[src/rtl/axi_lite_pkg.sv]
// axi_lite_pkg: shared AXI4-Lite types, response codes and arbiter state encoding.
package axi_lite_pkg;
    typedef logic [11:0] addr_t;
    localparam logic [1:0] RESP_OKAY = 2'b00;
    localparam int ARB_MAX_M = 8;
    typedef enum logic [1:0] {IDLE, READ, WRITE} arb_state_t;
endpackage

[src/rtl/axi_lite_arbiter_if.sv]
// axi_lite_arbiter_if: N-port AXI4-Lite bundle; master drives requests, slave drives responses.
interface axi_lite_arbiter_if #(
    parameter int N = 1,
    parameter int ADDR_W = 12,
    parameter int DATA_W = 32
);
    logic [N-1:0] awvalid, awready, wvalid, wready, bvalid, bready;
    logic [N-1:0] arvalid, arready, rvalid, rready;
    logic [N*ADDR_W-1:0] awaddr, araddr;
    logic [N*DATA_W-1:0] wdata, rdata;
    logic [N*2-1:0] bresp, rresp;
    modport master (
        output awvalid, awaddr, wvalid, wdata, bready, arvalid, araddr, rready,
        input awready, wready, bvalid, bresp, arready, rvalid, rdata, rresp
    );
    modport slave (
        input awvalid, awaddr, wvalid, wdata, bready, arvalid, araddr, rready,
        output awready, wready, bvalid, bresp, arready, rvalid, rdata, rresp
    );
endinterface

[src/rtl/axi_lite_rr_pick.sv]
// axi_lite_rr_pick: picks the next requester after last (round-robin); with
// AXI_LITE_ARB_FIXED_PRIO_EN defined the lowest requesting index always wins.
module axi_lite_rr_pick
    import axi_lite_pkg::*;
#(
    parameter int N = 2,
    parameter int IW = $clog2(N)
) (
    input  logic [N-1:0]  req,
    input  logic [IW-1:0] last,
    output logic [IW-1:0] pick,
    output logic          valid
);
    assign valid = |req;
`ifdef AXI_LITE_ARB_FIXED_PRIO_EN
    logic unused_last;
    assign unused_last = ^last;
    // Scan downward so the lowest requesting index is the final assignment.
    always_comb begin
        pick = '0;
        for (int k = N - 1; k >= 0; k--) if (req[k]) pick = IW'(k);
    end
`else
    logic [IW-1:0] j;
    // Scan from the farthest offset back to last+1 so the nearest requester wins.
    always_comb begin
        pick = '0;
        j = '0;
        for (int k = N; k >= 1; k--) begin
            j = IW'((int'(last) + k) % N);
            if (req[j]) pick = j;
        end
    end
`endif
endmodule

[src/rtl/axi_lite_arbiter.sv]
// axi_lite_arbiter: shares one AXI4-Lite slave between NUM_M masters, one transaction at a time.
// Define AXI_LITE_ARB_FIXED_PRIO_EN for fixed lowest-index priority instead of round-robin.
module axi_lite_arbiter
    import axi_lite_pkg::*;
#(
    parameter int NUM_M = 2,
    parameter int ADDR_W = 12,
    parameter int DATA_W = 32
) (
    input logic aclk,
    input logic areset,
    axi_lite_arbiter_if.slave m,
    axi_lite_arbiter_if.master s
);
    localparam int IW = $clog2(NUM_M);
    if (NUM_M < 2 || NUM_M > ARB_MAX_M) begin : g_num_m_chk
        $error("NUM_M out of range");
    end
    arb_state_t state, state_n;
    logic [IW-1:0] gnt, gnt_n, last, last_n, pick;
    logic aw_done, aw_done_n, w_done, w_done_n, pick_vld;
    logic [NUM_M-1:0] req;
    assign req = m.arvalid | m.awvalid;
    axi_lite_rr_pick #(.N(NUM_M), .IW(IW)) u_pick (
        .req(req),
        .last(last),
        .pick(pick),
        .valid(pick_vld)
    );
    // State, grant and round-robin registers; reset abandons any in-flight transaction.
    always_ff @(posedge aclk or posedge areset) begin
        if (areset) begin
            state <= IDLE;
            gnt <= '0;
            last <= IW'(NUM_M - 1);
            aw_done <= 1'b0;
            w_done <= 1'b0;
        end else begin
            state <= state_n;
            gnt <= gnt_n;
            last <= last_n;
            aw_done <= aw_done_n;
            w_done <= w_done_n;
        end
    end
    // Next-state logic plus combinational routing of the granted master's channels.
    always_comb begin
        state_n = state;
        gnt_n = gnt;
        last_n = last;
        aw_done_n = aw_done;
        w_done_n = w_done;
        s.awvalid = '0;
        s.awaddr = '0;
        s.wvalid = '0;
        s.wdata = '0;
        s.bready = '0;
        s.arvalid = '0;
        s.araddr = '0;
        s.rready = '0;
        m.awready = '0;
        m.wready = '0;
        m.bvalid = '0;
        m.bresp = '0;
        m.arready = '0;
        m.rvalid = '0;
        m.rdata = '0;
        m.rresp = '0;
        case (state)
            IDLE: if (pick_vld) begin
                state_n = m.arvalid[pick] ? READ : WRITE;
                gnt_n = pick;
                last_n = pick;
                aw_done_n = 1'b0;
                w_done_n = 1'b0;
            end
            READ: begin
                s.arvalid = m.arvalid[gnt];
                s.araddr = m.araddr[gnt*ADDR_W +: ADDR_W];
                s.rready = m.rready[gnt];
                m.arready[gnt] = s.arready;
                m.rvalid[gnt] = s.rvalid;
                m.rdata[gnt*DATA_W +: DATA_W] = s.rdata;
                m.rresp[gnt*2 +: 2] = s.rresp;
                state_n = (s.rvalid & s.rready) ? IDLE : READ;
            end
            WRITE: begin
                s.awvalid = m.awvalid[gnt] & ~aw_done;
                s.awaddr = m.awaddr[gnt*ADDR_W +: ADDR_W];
                s.wvalid = m.wvalid[gnt] & ~w_done;
                s.wdata = m.wdata[gnt*DATA_W +: DATA_W];
                s.bready = m.bready[gnt];
                m.awready[gnt] = s.awready & ~aw_done;
                m.wready[gnt] = s.wready & ~w_done;
                m.bvalid[gnt] = s.bvalid;
                m.bresp[gnt*2 +: 2] = s.bresp;
                aw_done_n = aw_done | (s.awvalid & s.awready);
                w_done_n = w_done | (s.wvalid & s.wready);
                state_n = (s.bvalid & s.bready) ? IDLE : WRITE;
            end
            default: state_n = IDLE;
        endcase
    end
endmodule

[src/flat_wrapper.sv]
// flat-port wrapper written by rule: the top's interface ports become plain ports
module axi_lite_arbiter_flat import axi_lite_pkg::*;
#(
    parameter int NUM_M = 2,
    parameter int ADDR_W = 12,
    parameter int DATA_W = 32
)
  (aclk, areset, m_awvalid, m_awaddr, m_wvalid, m_wdata, m_bready, m_arvalid, m_araddr, m_rready, m_awready, m_wready, m_bvalid, m_bresp, m_arready, m_rvalid, m_rdata, m_rresp, s_awvalid, s_awaddr, s_wvalid, s_wdata, s_bready, s_arvalid, s_araddr, s_rready, s_awready, s_wready, s_bvalid, s_bresp, s_arready, s_rvalid, s_rdata, s_rresp);
  axi_lite_arbiter_if #(.N(2), .ADDR_W(ADDR_W), .DATA_W(DATA_W)) m_i ();
  axi_lite_arbiter_if #(.N(1), .ADDR_W(ADDR_W), .DATA_W(DATA_W)) s_i ();
  input logic aclk;
  input logic areset;
  input wire logic [$bits(m_i.awvalid)-1:0] m_awvalid;
  input wire logic [$bits(m_i.awaddr)-1:0] m_awaddr;
  input wire logic [$bits(m_i.wvalid)-1:0] m_wvalid;
  input wire logic [$bits(m_i.wdata)-1:0] m_wdata;
  input wire logic [$bits(m_i.bready)-1:0] m_bready;
  input wire logic [$bits(m_i.arvalid)-1:0] m_arvalid;
  input wire logic [$bits(m_i.araddr)-1:0] m_araddr;
  input wire logic [$bits(m_i.rready)-1:0] m_rready;
  output wire logic [$bits(m_i.awready)-1:0] m_awready;
  output wire logic [$bits(m_i.wready)-1:0] m_wready;
  output wire logic [$bits(m_i.bvalid)-1:0] m_bvalid;
  output wire logic [$bits(m_i.bresp)-1:0] m_bresp;
  output wire logic [$bits(m_i.arready)-1:0] m_arready;
  output wire logic [$bits(m_i.rvalid)-1:0] m_rvalid;
  output wire logic [$bits(m_i.rdata)-1:0] m_rdata;
  output wire logic [$bits(m_i.rresp)-1:0] m_rresp;
  output wire logic [$bits(s_i.awvalid)-1:0] s_awvalid;
  output wire logic [$bits(s_i.awaddr)-1:0] s_awaddr;
  output wire logic [$bits(s_i.wvalid)-1:0] s_wvalid;
  output wire logic [$bits(s_i.wdata)-1:0] s_wdata;
  output wire logic [$bits(s_i.bready)-1:0] s_bready;
  output wire logic [$bits(s_i.arvalid)-1:0] s_arvalid;
  output wire logic [$bits(s_i.araddr)-1:0] s_araddr;
  output wire logic [$bits(s_i.rready)-1:0] s_rready;
  input wire logic [$bits(s_i.awready)-1:0] s_awready;
  input wire logic [$bits(s_i.wready)-1:0] s_wready;
  input wire logic [$bits(s_i.bvalid)-1:0] s_bvalid;
  input wire logic [$bits(s_i.bresp)-1:0] s_bresp;
  input wire logic [$bits(s_i.arready)-1:0] s_arready;
  input wire logic [$bits(s_i.rvalid)-1:0] s_rvalid;
  input wire logic [$bits(s_i.rdata)-1:0] s_rdata;
  input wire logic [$bits(s_i.rresp)-1:0] s_rresp;
  assign m_i.awvalid = m_awvalid;
  assign m_i.awaddr = m_awaddr;
  assign m_i.wvalid = m_wvalid;
  assign m_i.wdata = m_wdata;
  assign m_i.bready = m_bready;
  assign m_i.arvalid = m_arvalid;
  assign m_i.araddr = m_araddr;
  assign m_i.rready = m_rready;
  assign m_awready = m_i.awready;
  assign m_wready = m_i.wready;
  assign m_bvalid = m_i.bvalid;
  assign m_bresp = m_i.bresp;
  assign m_arready = m_i.arready;
  assign m_rvalid = m_i.rvalid;
  assign m_rdata = m_i.rdata;
  assign m_rresp = m_i.rresp;
  assign s_awvalid = s_i.awvalid;
  assign s_awaddr = s_i.awaddr;
  assign s_wvalid = s_i.wvalid;
  assign s_wdata = s_i.wdata;
  assign s_bready = s_i.bready;
  assign s_arvalid = s_i.arvalid;
  assign s_araddr = s_i.araddr;
  assign s_rready = s_i.rready;
  assign s_i.awready = s_awready;
  assign s_i.wready = s_wready;
  assign s_i.bvalid = s_bvalid;
  assign s_i.bresp = s_bresp;
  assign s_i.arready = s_arready;
  assign s_i.rvalid = s_rvalid;
  assign s_i.rdata = s_rdata;
  assign s_i.rresp = s_rresp;
  axi_lite_arbiter #(.NUM_M(NUM_M), .ADDR_W(ADDR_W), .DATA_W(DATA_W)) u_core (.aclk(aclk), .areset(areset), .m(m_i), .s(s_i));
endmodule
[config.mk]
export PLATFORM = asap7
export DESIGN_NAME = axi_lite_arbiter_flat
export DESIGN_NICKNAME = d
export VERILOG_FILES = /design/src/rtl/axi_lite_pkg.sv /design/src/rtl/axi_lite_arbiter_if.sv /design/src/rtl/axi_lite_rr_pick.sv /design/src/rtl/axi_lite_arbiter.sv /design/src/flat_wrapper.sv
export SDC_FILE = /design/constraint.sdc
export NUM_CORES = 1
export LEC_CHECK = 0
export ABC_CLOCK_PERIOD_IN_PS = 270
export BUFFER_PORTS_ARGS = -buffer_cell BUFx2_ASAP7_75t_R
export CELL_PAD_IN_SITES_DETAIL_PLACEMENT = 1
export CELL_PAD_IN_SITES_GLOBAL_PLACEMENT = 1
export CORE_MARGIN = 1
export CORE_UTILIZATION = 20
export CORNER = TC
export CTS_CLUSTER_SIZE = 16
export DETAILED_ROUTE_END_ITERATION = 6
export GPL_ROUTABILITY_DRIVEN = 0
export HOLD_SLACK_MARGIN = 3.0
export PLACE_DENSITY = 0.91
export SETUP_SLACK_MARGIN = 20.0
export SLEW_MARGIN = 40
export SYNTH_ARGS = -nofsm -noshare
export SYNTH_HDL_FRONTEND = slang
export SYNTH_SLANG_ARGS = --single-unit
[constraint.sdc]
# times in ps, capacitances in fF
create_clock -name aclk -period 270 [get_ports aclk]
set_clock_uncertainty 20 [all_clocks]
set_input_delay 27 -clock aclk [delete_from_list [all_inputs] [get_ports aclk]]
set_output_delay 27 -clock aclk [all_outputs]
set_load 5 [all_outputs]
==> flow_summary.yaml, run 1 <==
status:
  status: "finished, violations left"
  violations: "setup timing"
clocking:
  cts.sinks: 6
  clk_latency_ps: 45
  cts-buffers-inserted: 3
  cts_htree_levels: 1
  root_buffer: "BUFx4"
  clockBufferDepth: 2
  clk_pin_slew_ps: 12
  cts_tree: "built"
synthesis:
  syn_area_sq_um: 25.4
  yosys_warnings: 1
  synth_top_area_share_pct: 24.1
  synth_top_area_cell: "AND2x2"
  ys_seq_area_share_pct: 8.97
  syn_inst: 212
  netlist-cell-type-count: 25
  synth_area_per_cell_sq_um: 0.120
  ys_seq_elements: 6
  synth.area.top_cells: "AND2x2 24%, AO22x2 24%, DFFASRHQNx1 9.0%"
timing:
  relSlewSlack_pct: 82.7
  period_share_pct: 114
  rsz0062_at_grt: "yes"
  finalSetupTns_ps: -3858
  worstMarginPinSlew_ps: 55.4
  finalSetupViolations: 143
  setup_ws_ps: -37.8
  slew_violations: 0
  final_hold_viol_count: 0
  max_freq_mhz: 3250
  fin_crit_ps: 308
detailed_routing:
  first_pass_iters: 4
  vias_per_cell: 6.33
  wl_per_cell_um: 2.74
  via_count: 4019
  ant_nets: 0
  drt_iter0_drc: 34
  drt-total-wl_mm: 1.74
  drc: 0
power_and_ir_drop:
  p_per_area_nw_per_um2: 23700
  power_frac_seq_pct: 3.3
  p_int_uw: 803
  p_switching_uw: 714
  comb_power_share_pct: 94.7
  swShare_pct: 47.0
  clock_power_share_pct: 2.0
  p_leak_uw: 0.0890
  ir_drop_mv: 12.7
cells_and_area:
  syn_to_final_growth_pct: 152
  layout_common_cells: "175 x BUFx2, 106 x BUFx6f, 55 x AND2x2, 52 x AO22x2, 40 x BUFx3"
  nNetsFinal: 720
  final_common_cell: "BUFx2"
  stdcell_area_sq_um: 63.9
  multi_input_area_sq_um: 22.4
  drive_gt1_share_pct: 91.5
  diodes: 0
  regArea_sq_um: 2.27
  nFillCells: 879
flow_run:
  drv_cap: 0
global_routing:
  grt_pass1_wl_mm: 2.32
  gr-total-overflow: 0
  grt_pass1_vias: 4152
  grtUsageTotal_pct: 10.4
  grt_max_degree: 29
setup_path:
  critPathLaunchType: "flip-flop"
  cp.arrival_ps: 261
  worst-setup-path-type: "flip-flop to primary output"
  crit_required_ps: 223
  endpoint_kind: "primary output"
  cp_max_fo: 6
  r2r-end: "u_core.last"
  r2r_cells: 7
  r2r_start: "u_core.state[0]"
  r2r_slack_ps: 29
hold_path:
  worst_hold_path.endpoint: "u_core.gnt"
  hp-class: "input port to flip-flop"
  min_from: "m_awvalid[0]"
  hold_depth: 4
die:
  die_h_um: 13.3
  core-area_sq_um: 124
  fp.dieW_um: 13.3
  io_pins: 308
  fp-row-count: 41
  die_area_sq_um: 176
  initial_core_util_pct: 20.4
placement:
  place_hpwl_mm: 1.23
  io_buffer_count: 307
  placed_area_sq_um: 49.2
[what timing repair did]
item	in CTS	in global routing
setup buffers	12	5
hold buffers	4	0
endpoints found under the hold margin	8	0
resized for setup	262	150
pin swaps	9	17
setup endpoints to repair	143	145
cloned	7	6
[cell usage after synthesis]
library cell and instances:
TIEHIx1 1, NAND2x1 3, INVx2 2, AND3x2 2
NOR2x1 1, AO22x2 41, BUFx2 12, OR4x1 1
INVx4 1, BUFx6f 4, AND3x1 9, OA21x2 2
DFFASRHQNx1 6, OA211x2 2, NAND3x1 1, INVx1 5
OAI21x1 3, AND2x4 14, AND2x2 70, AO21x1 7
BUFx12f 5, AO22x1 16, AND3x4 2, OR3x1 1
AOI21x1 1
[power by group through the flow]
| stage | clock [uW] | combinational (uW) | sequential, uW |
|---|---|---|---|
| after floorplan | 0 | 725 | 56.0 |
| after global placement | 0 | 969 | 53.4 |
| after detailed placement | 0 | 981 | 54.0 |
| after CTS | 29.0 | 1250 | 52.7 |
| after global routing | 30.8 | 1480 | 51.0 |
| final | 29.8 | 1440 | 50.1 |
[state kept, by name (all words and copies together) (netlist names)]
name,cells
u_core.state,2
u_core.aw_done,1
u_core.w_done,1
u_core.last,1
u_core.gnt,1
[metal layers]
metal / track usage [%] / wire [um]
M6: 0 / 0
M5: 5.80 / 149
M4: 6.68 / 236
M3: 20.7 / 817
M2: 18.1 / 538
M7: 0 / 0
[how the worst max path moves through the flow]
stage,from,to,slack (ps),depth (start not counted)
4_1_cts,u_core.gnt,m_awready[1],-36,6
5_1_grt,u_core.gnt,m_awready[1],-44,6
6_report,u_core.gnt,m_awready[1],-38,6
3_3_place_gp,u_core.state[0],m_rvalid[0],2,5
3_5_place_dp,u_core.state[0],m_rdata[8],-4,5
2_1_floorplan,u_core.state[0],m_rdata[24],20,5
[kinds of logic after synthesis]
| logic type | count (synthesis) | share of synthesized area, % |
|---|---|---|
| flip-flops | 6 | 8.97 |
| other | 1 | 0.172 |
| AND/OR/NAND/NOR | 104 | 40.5 |
| buffers and inverters | 29 | 12.6 |
| AO/OA/AOI/OAI | 72 | 37.8 |
[per-stage QoR]
| stage | std cells | setup slack [ps] | util, % | hold slack, ps | total power (uW) |
|---|---|---|---|---|---|
| 3_5_place_dp | 598 | -3.88 | 39.6 | 19.7 | 1030 |
| 3_3_place_gp | 598 | 2.17 | 39.6 | 19.0 | 1020 |
| 5_1_grt | 635 | -44.0 | 51.4 | 6.26 | 1560 |
| 4_1_cts | 624 | -35.7 | 46.9 | 3.15 | 1330 |
| 2_1_floorplan | 217 | 19.9 | - | -0.845 | 781 |
| 6_report | 635 | -37.8 | 51.4 | 3.19 | 1520 |
[worst max-delay path, cell delays in order (launching register included)]
cell and delay, ps:
DFFASRHQNx1 59, BUFx6f 26, INVx5 11, AND3x4 35
BUFx6f 24, AND3x1 29, BUFx3 27
[area by class of cell]
cell class              instances  share of cell area, %
well taps                      82                   3.74
tie cells                       6                  0.410
inverters                       8                  0.752
multi-input cells             182                   35.0
clock buffers                   3                  0.479
repair buffers                348                   56.1
flip-flops and latches          6                   3.56
(Power assumes the default switching activity.)
==> inputs of run 2 (changes only) <==
--- a/config.mk
+++ b/config.mk
@@ -5,18 +5,19 @@
 export SDC_FILE = /design/constraint.sdc
 export NUM_CORES = 1
 export LEC_CHECK = 0
+export ABC_AREA = 1
 export ABC_CLOCK_PERIOD_IN_PS = 270
 export BUFFER_PORTS_ARGS = -buffer_cell BUFx2_ASAP7_75t_R
+export CAP_MARGIN = 20
 export CELL_PAD_IN_SITES_DETAIL_PLACEMENT = 1
 export CELL_PAD_IN_SITES_GLOBAL_PLACEMENT = 1
-export CORE_MARGIN = 1
-export CORE_UTILIZATION = 20
+export CORE_UTILIZATION = 19
 export CORNER = TC
 export CTS_CLUSTER_SIZE = 16
 export DETAILED_ROUTE_END_ITERATION = 6
 export GPL_ROUTABILITY_DRIVEN = 0
 export HOLD_SLACK_MARGIN = 3.0
-export PLACE_DENSITY = 0.91
+export PLACE_DENSITY = 0.88
 export SETUP_SLACK_MARGIN = 20.0
 export SLEW_MARGIN = 40
 export SYNTH_ARGS = -nofsm -noshare
==> flow_summary.yaml, run 2 <==
detailed_routing:
  first_pass_iters: 2
  ant_nets: 0
  via_count: 4133
  route.m4.wl_um: 287
  drt_iter0_drc: 59
  drc: 0
  m3WireLength_um: 778
  wl_per_cell_um: 2.68
  drt-total-wl_mm: 1.73
  wl_m2_um: 555
  vias_per_cell: 6.41
timing:
  relSlewSlack_pct: 81.1
  worstMarginPinSlew_ps: 60.4
  slew_violations: 0
  rsz0062_at_grt: "yes"
  period_share_pct: 115
  fin_crit_ps: 310
  fin_hold_ws_ps: 4.31
  setup_ws_ps: -39.5
  finalSetupViolations: 143
  max_freq_mhz: 3230
  final_hold_viol_count: 0
cells_and_area:
  syn_to_final_growth_pct: 132
  layout_common_cells: "245 x BUFx2, 84 x AND3x1, 73 x BUFx6f, 55 x AO22x2, 31 x BUFx3"
  largest_register_ffs: 2
  nNetsFinal: 728
  final_core_util_pct: 45.1
  drive_gt1_share_pct: 76.8
  final_common_cell: "BUFx2"
  regMostFlops: "u_core.state"
  diodes: 0
status:
  status: "finished, violations left"
  violations: "setup timing"
clocking:
  cts.sinks: 6
  root_buffer: "BUFx4"
  cts-buffers-inserted: 3
  clk_pin_slew_ps: 13
  clockBufferDepth: 2
  cts_tree: "built"
  clk_latency_ps: 47
  cts_htree_levels: 1
die:
  fp-row-count: 42
  io_pins: 308
  initial_core_util_pct: 19.4
  core-area_sq_um: 130
  die_h_um: 13.5
  die_area_sq_um: 184
  fp.dieW_um: 13.5
hold_path:
  worst_hold_path.endpoint: "u_core.state[1]"
  hold_depth: 4
  hp-class: "input port to flip-flop"
  min_from: "m_arvalid[1]"
setup_path:
  critPathLaunchType: "flip-flop"
  worst-setup-path-type: "flip-flop to primary output"
  r2r_slack_ps: 17
  r2r-end: "u_core.w_done"
  cp.arrival_ps: 263
  cp_max_fo: 11
  r2r_start: "u_core.gnt"
  r2r_cells: 9
  endpoint_kind: "primary output"
  crit_required_ps: 223
global_routing:
  grtUsageTotal_pct: 10.3
  grt_pass1_vias: 4166
  grt_pass1_wl_mm: 2.36
  gr-total-overflow: 0
  grt_max_degree: 42
synthesis:
  synth_top_area_cell: "AND3x1"
  synth_top_area_share_pct: 30.7
  syn_inst: 226
  netlist-cell-type-count: 21
  ys_seq_area_share_pct: 8.98
  synthXorXnorAreaFrac_pct: 0
  yosys_warnings: 1
  synth_compound_area_share_pct: 39.2
  synth.area.top_cells: "AND3x1 31%, AO22x2 29%, DFFASRHQNx1 9.0%"
  yosys.area_share.simple_pct: 37.2
  syn_area_sq_um: 25.3
  synth_comb_area_leader: "compound AO/OA/AOI/OAI gates"
  synth_fa_ha_area_share_pct: 0
  synth_ff_type: "DFFASRHQNx1"
  synthTopCellsByCount: "89 x AND3x1, 50 x AO22x2, 12 x BUFx2, 12 x BUFx6f, 8 x INVx1"
  async_flop_share_pct: 100
  ys_seq_elements: 6
  synth_area_per_cell_sq_um: 0.112
  synth_most_common_cell: "AND3x1"
power_and_ir_drop:
  p_per_area_nw_per_um2: 23000
  ir_drop_mv: 5.90
  p_leak_uw: 0.0714
  finalPower_uw: 1350
placement:
  place_hpwl_mm: 1.24
  io_buffer_count: 307
flow_run:
  drv_cap: 0
[run 2: cell types whose count changed after synthesis, sizes merged, moves of 2 or more]
| cell | previous run | this run |
|---|---|---|
| OAI21 | 3 | 6 |
| AOI21 | 1 | 5 |
| BUF | 21 | 30 |
| AND3 | 13 | 89 |
| OA211 | 2 | 0 |
| INV | 8 | 10 |
| NOR2 | 1 | 6 |
| AND2 | 84 | 6 |
| AO21 | 7 | 4 |
[run 2: cell type report]
| type | count | area [sq um] |
|---|---|---|
| multi-input cells | 179 | 20.3 |
| inverters | 10 | 0.539 |
| flip-flops and latches | 6 | 2.27 |
| tie cells | 6 | 0.262 |
| clock buffers | 3 | 0.306 |
| fillers | 939 | 71.6 |
| well taps | 84 | 2.45 |
| repair buffers | 357 | 32.8 |
[run 2: how the worst max path moves through the flow]
stage | from | cells past startpoint | slack [ps] | to
finish | u_core.gnt | 6 | -40 | s_wdata[20]
global route | u_core.gnt | 6 | -47 | s_wdata[20]
CTS | u_core.gnt | 6 | -34 | m_awready[1]
detailed placement | u_core.gnt | 5 | -4 | s_awaddr[2]
global placement | u_core.gnt | 5 | 0.8 | s_wdata[31]
floorplan | u_core.state[1] | 5 | 26 | s_awaddr[10]
[run 2: kinds of logic (layout without fill, tap and decap cells)]
group / count (synthesis) / in the layout
AND/OR/NAND/NOR: 106 / 106
AO/OA/AOI/OAI: 73 / 73
buffers and inverters: 40 / 370
flip-flops: 6 / 6
other: 1 / 6
[run 2: report_power, final]
group | internal, uW | switching, uW
registers | 41.7 | 13.0
clock network | 19.9 | 11.8
logic | 599 | 669
total | 661 | 694
[run 2: repair_timing]
item | CTS | global route
hold buffers | 9 | 0
pin swaps | 7 | 8
resized for setup | 230 | 21
cloned | 9 | 5
setup buffers | 8 | 7
hold endpoints to repair | 10 | 0
endpoints found under the setup margin | 144 | 144
[run 2: through the flow]
stage	TNS, ps	instances	instance area (sq um)	setup slack [ps]
6_report	-4407	645	58.8	-39.5
4_1_cts	-3619	633	57.1	-34.2
2_1_floorplan	0	231	25.6	25.5
3_3_place_gp	0	604	48.7	0.825
5_1_grt	-5530	645	58.8	-46.7
3_5_place_dp	-75.7	604	48.7	-4.48
[run 2: worst max-delay path: stages (launching register included)]
cell,delay [ps]
DFFASRHQNx1,67
BUFx3,28
INVx4,9
AND3x4,36
BUFx6f,27
AO22x2,25
BUFx6f,20
[run 2: metal layers]
| metal | up-vias | part of all wire, % | track usage, % |
|---|---|---|---|
| M7 | - | 0 | 0 |
| M6 | 0 | 0 | 0 |
| M5 | 2 | 6.2 | 3.55 |
| M4 | 121 | 17 | 7.62 |
| M3 | 416 | 45 | 21.1 |
| M2 | 2071 | 32 | 18.4 |
| M1 | 1523 | - | - |
==> inputs of run 3 (changes only) <==
--- a/config.mk
+++ b/config.mk
@@ -18,8 +18,9 @@
 export GPL_ROUTABILITY_DRIVEN = 0
 export HOLD_SLACK_MARGIN = 3.0
 export PLACE_DENSITY = 0.88
+export REMOVE_ABC_BUFFERS = 1
 export SETUP_SLACK_MARGIN = 20.0
-export SLEW_MARGIN = 40
+export SLEW_MARGIN = 25
 export SYNTH_ARGS = -nofsm -noshare
 export SYNTH_HDL_FRONTEND = slang
 export SYNTH_SLANG_ARGS = --single-unit
==> flow_summary.yaml, run 3 (same netlist as run 2, synthesis figures left out) <==
status:
  violations: "setup timing"
  status: "finished, violations left"
power_and_ir_drop:
  p_per_area_nw_per_um2: 24400
  finalPower_uw: 1570
  p_leak_uw: 0.0836
  ir_drop_mv: 7.01
timing:
  final_hold_viol_count: 0
  fin_crit_ps: 310
  slew_violations: 0
  rsz0062_at_grt: "yes"
  setup_ws_ps: -40.2
  finalSetupViolations: 143
  fin_hold_ws_ps: 5.87
  max_freq_mhz: 3220
  relSlewSlack_pct: 80.9
  period_share_pct: 115
  worstMarginPinSlew_ps: 61.0
cells_and_area:
  multi_input_area_sq_um: 20.3
  stdcell_count: 668
  nFillCells: 965
  layout_common_cells: "174 x BUFx2, 100 x BUFx3, 94 x BUFx6f, 84 x AND3x1, 57 x AO22x2"
  final_common_cell: "BUFx2"
  largest_register_ffs: 2
  diodes: 0
  regArea_sq_um: 2.27
  syn_to_final_growth_pct: 153
  regMostFlops: "u_core.state"
  nNetsFinal: 751
  final_core_util_pct: 49.2
  drive_gt1_share_pct: 78.4
die:
  die_h_um: 13.5
  die_area_sq_um: 184
  core-area_sq_um: 130
  fp.dieW_um: 13.5
  fp-row-count: 42
  initial_core_util_pct: 19.4
  io_pins: 308
setup_path:
  crit_required_ps: 223
  cp_max_fo: 4
  worst-setup-path-type: "flip-flop to primary output"
  cpPeakStageDelay_ps: 61
  crit_family: "buffers and inverters"
  critPathLaunchType: "flip-flop"
  worstPathCellList: "BUFx3 > BUFx3 > BUFx6f > AND2x2 > AO21x1 > AND2x2 > BUFx6f"
  cp_slowest_cell: "DFFASRHQNx1"
  cp.arrival_ps: 263
  endpoint_kind: "primary output"
  path_buf_inv: 4
detailed_routing:
  via_count: 4389
  ant_nets: 0
  first_pass_iters: 3
  route.m4.wl_um: 294
  wl_per_cell_um: 2.76
  drt_iter0_drc: 84
  wl_m2_um: 583
  drc: 0
  m3WireLength_um: 832
  vias_per_cell: 6.57
  drt-total-wl_mm: 1.84
global_routing:
  grt_max_degree: 20
  gr-total-overflow: 0
  grtUsageTotal_pct: 11.2
  grt_pass1_vias: 4323
  grt_pass1_wl_mm: 2.55
placement:
  place_hpwl_mm: 1.34
  dp_slack_ps: -0.328
  io_buffer_count: 307
  placedCellCount: 611
clocking:
  clk_pin_slew_ps: 12
  cts_tree: "built"
  clockBufferDepth: 2
  clk_latency_ps: 46
  cts_htree_levels: 1
  cts-buffers-inserted: 3
  root_buffer: "BUFx4"
  cts.sinks: 6
flow_run:
  drv_cap: 0
hold_path:
  hp-class: "input port to flip-flop"
==> run 3: changes by cell type in the layout (fill, tap and decap cells not counted), sizes merged <==
cell,before,now
BUF,360,383
==> run 3: area by class of cell <==
| cell class | count | area share, % |
|---|---|---|
| repair buffers | 380 | 59.4 |
| multi-input cells | 179 | 31.6 |
| well taps | 84 | 3.81 |
| inverters | 10 | 0.817 |
| tie cells | 6 | 0.409 |
| flip-flops and latches | 6 | 3.54 |
| clock buffers | 3 | 0.477 |
==> run 3: worst register-to-register path, stage delays in order (launching register included) <==
cell	delay, ps
DFFASRHQNx1	61
BUFx3	27
BUFx3	21
BUFx6f	19
AND2x4	20
AOI21x1	15
BUFx3	20
BUFx3	16
OAI21x1	12
AOI21x1	12
==> run 3: where the power goes <==
part / switching (uW) / internal, uW / leakage (uW)
Sequential: 11.8 / 41.8 / 0.000979
Combinational: 716 / 767 / 0.0822
Clock: 10.0 / 19.8 / 0.000358
==> run 3: metrics by stage <==
| step | area, sq um | setup TNS [ps] |
|---|---|---|
| finish | 64.2 | -4049 |
| CTS | 61.9 | -3893 |
| global route | 64.2 | -5122 |
| global placement | 49.3 | 0 |
| floorplan | 22.4 | -22309 |
| detailed placement | 49.3 | -0.328 |
==> run 3: path summary, 6_finish.rpt <==
| kind | cells past startpoint | slack (ps) | from | endpoint |
|---|---|---|---|---|
| max | 7 | -40 | u_core.gnt | s_rready |
| min | 4 | 6 | m_arvalid[1] | u_core.state[1] |
| max reg2reg | 9 | 9 | u_core.gnt | u_core.state[1] |
| min reg2reg | 1 | 47 | u_core.w_done | u_core.w_done |
| max in group asynchronous | 4 | 185 | areset | u_core.last |
| min in group asynchronous | 4 | 9 | areset | u_core.aw_done |
==> run 3: what timing repair did <==
item / in CTS / in global routing
cloned: 17 / 5
setup endpoints to repair: 144 / 145
resized for setup: 335 / 39
hold buffers: 9 / 0
pin swaps: 17 / 10
endpoints found under the hold margin: 10 / 0
setup buffers: 16 / 7
==> run 3: routing by layer <==
metal	share of wire [%]	track usage [%]
M2	32	20.4
M3	45	22.6
M7	0	0
M6	0.054	0
M5	7.1	4.59
M4	16	7.57
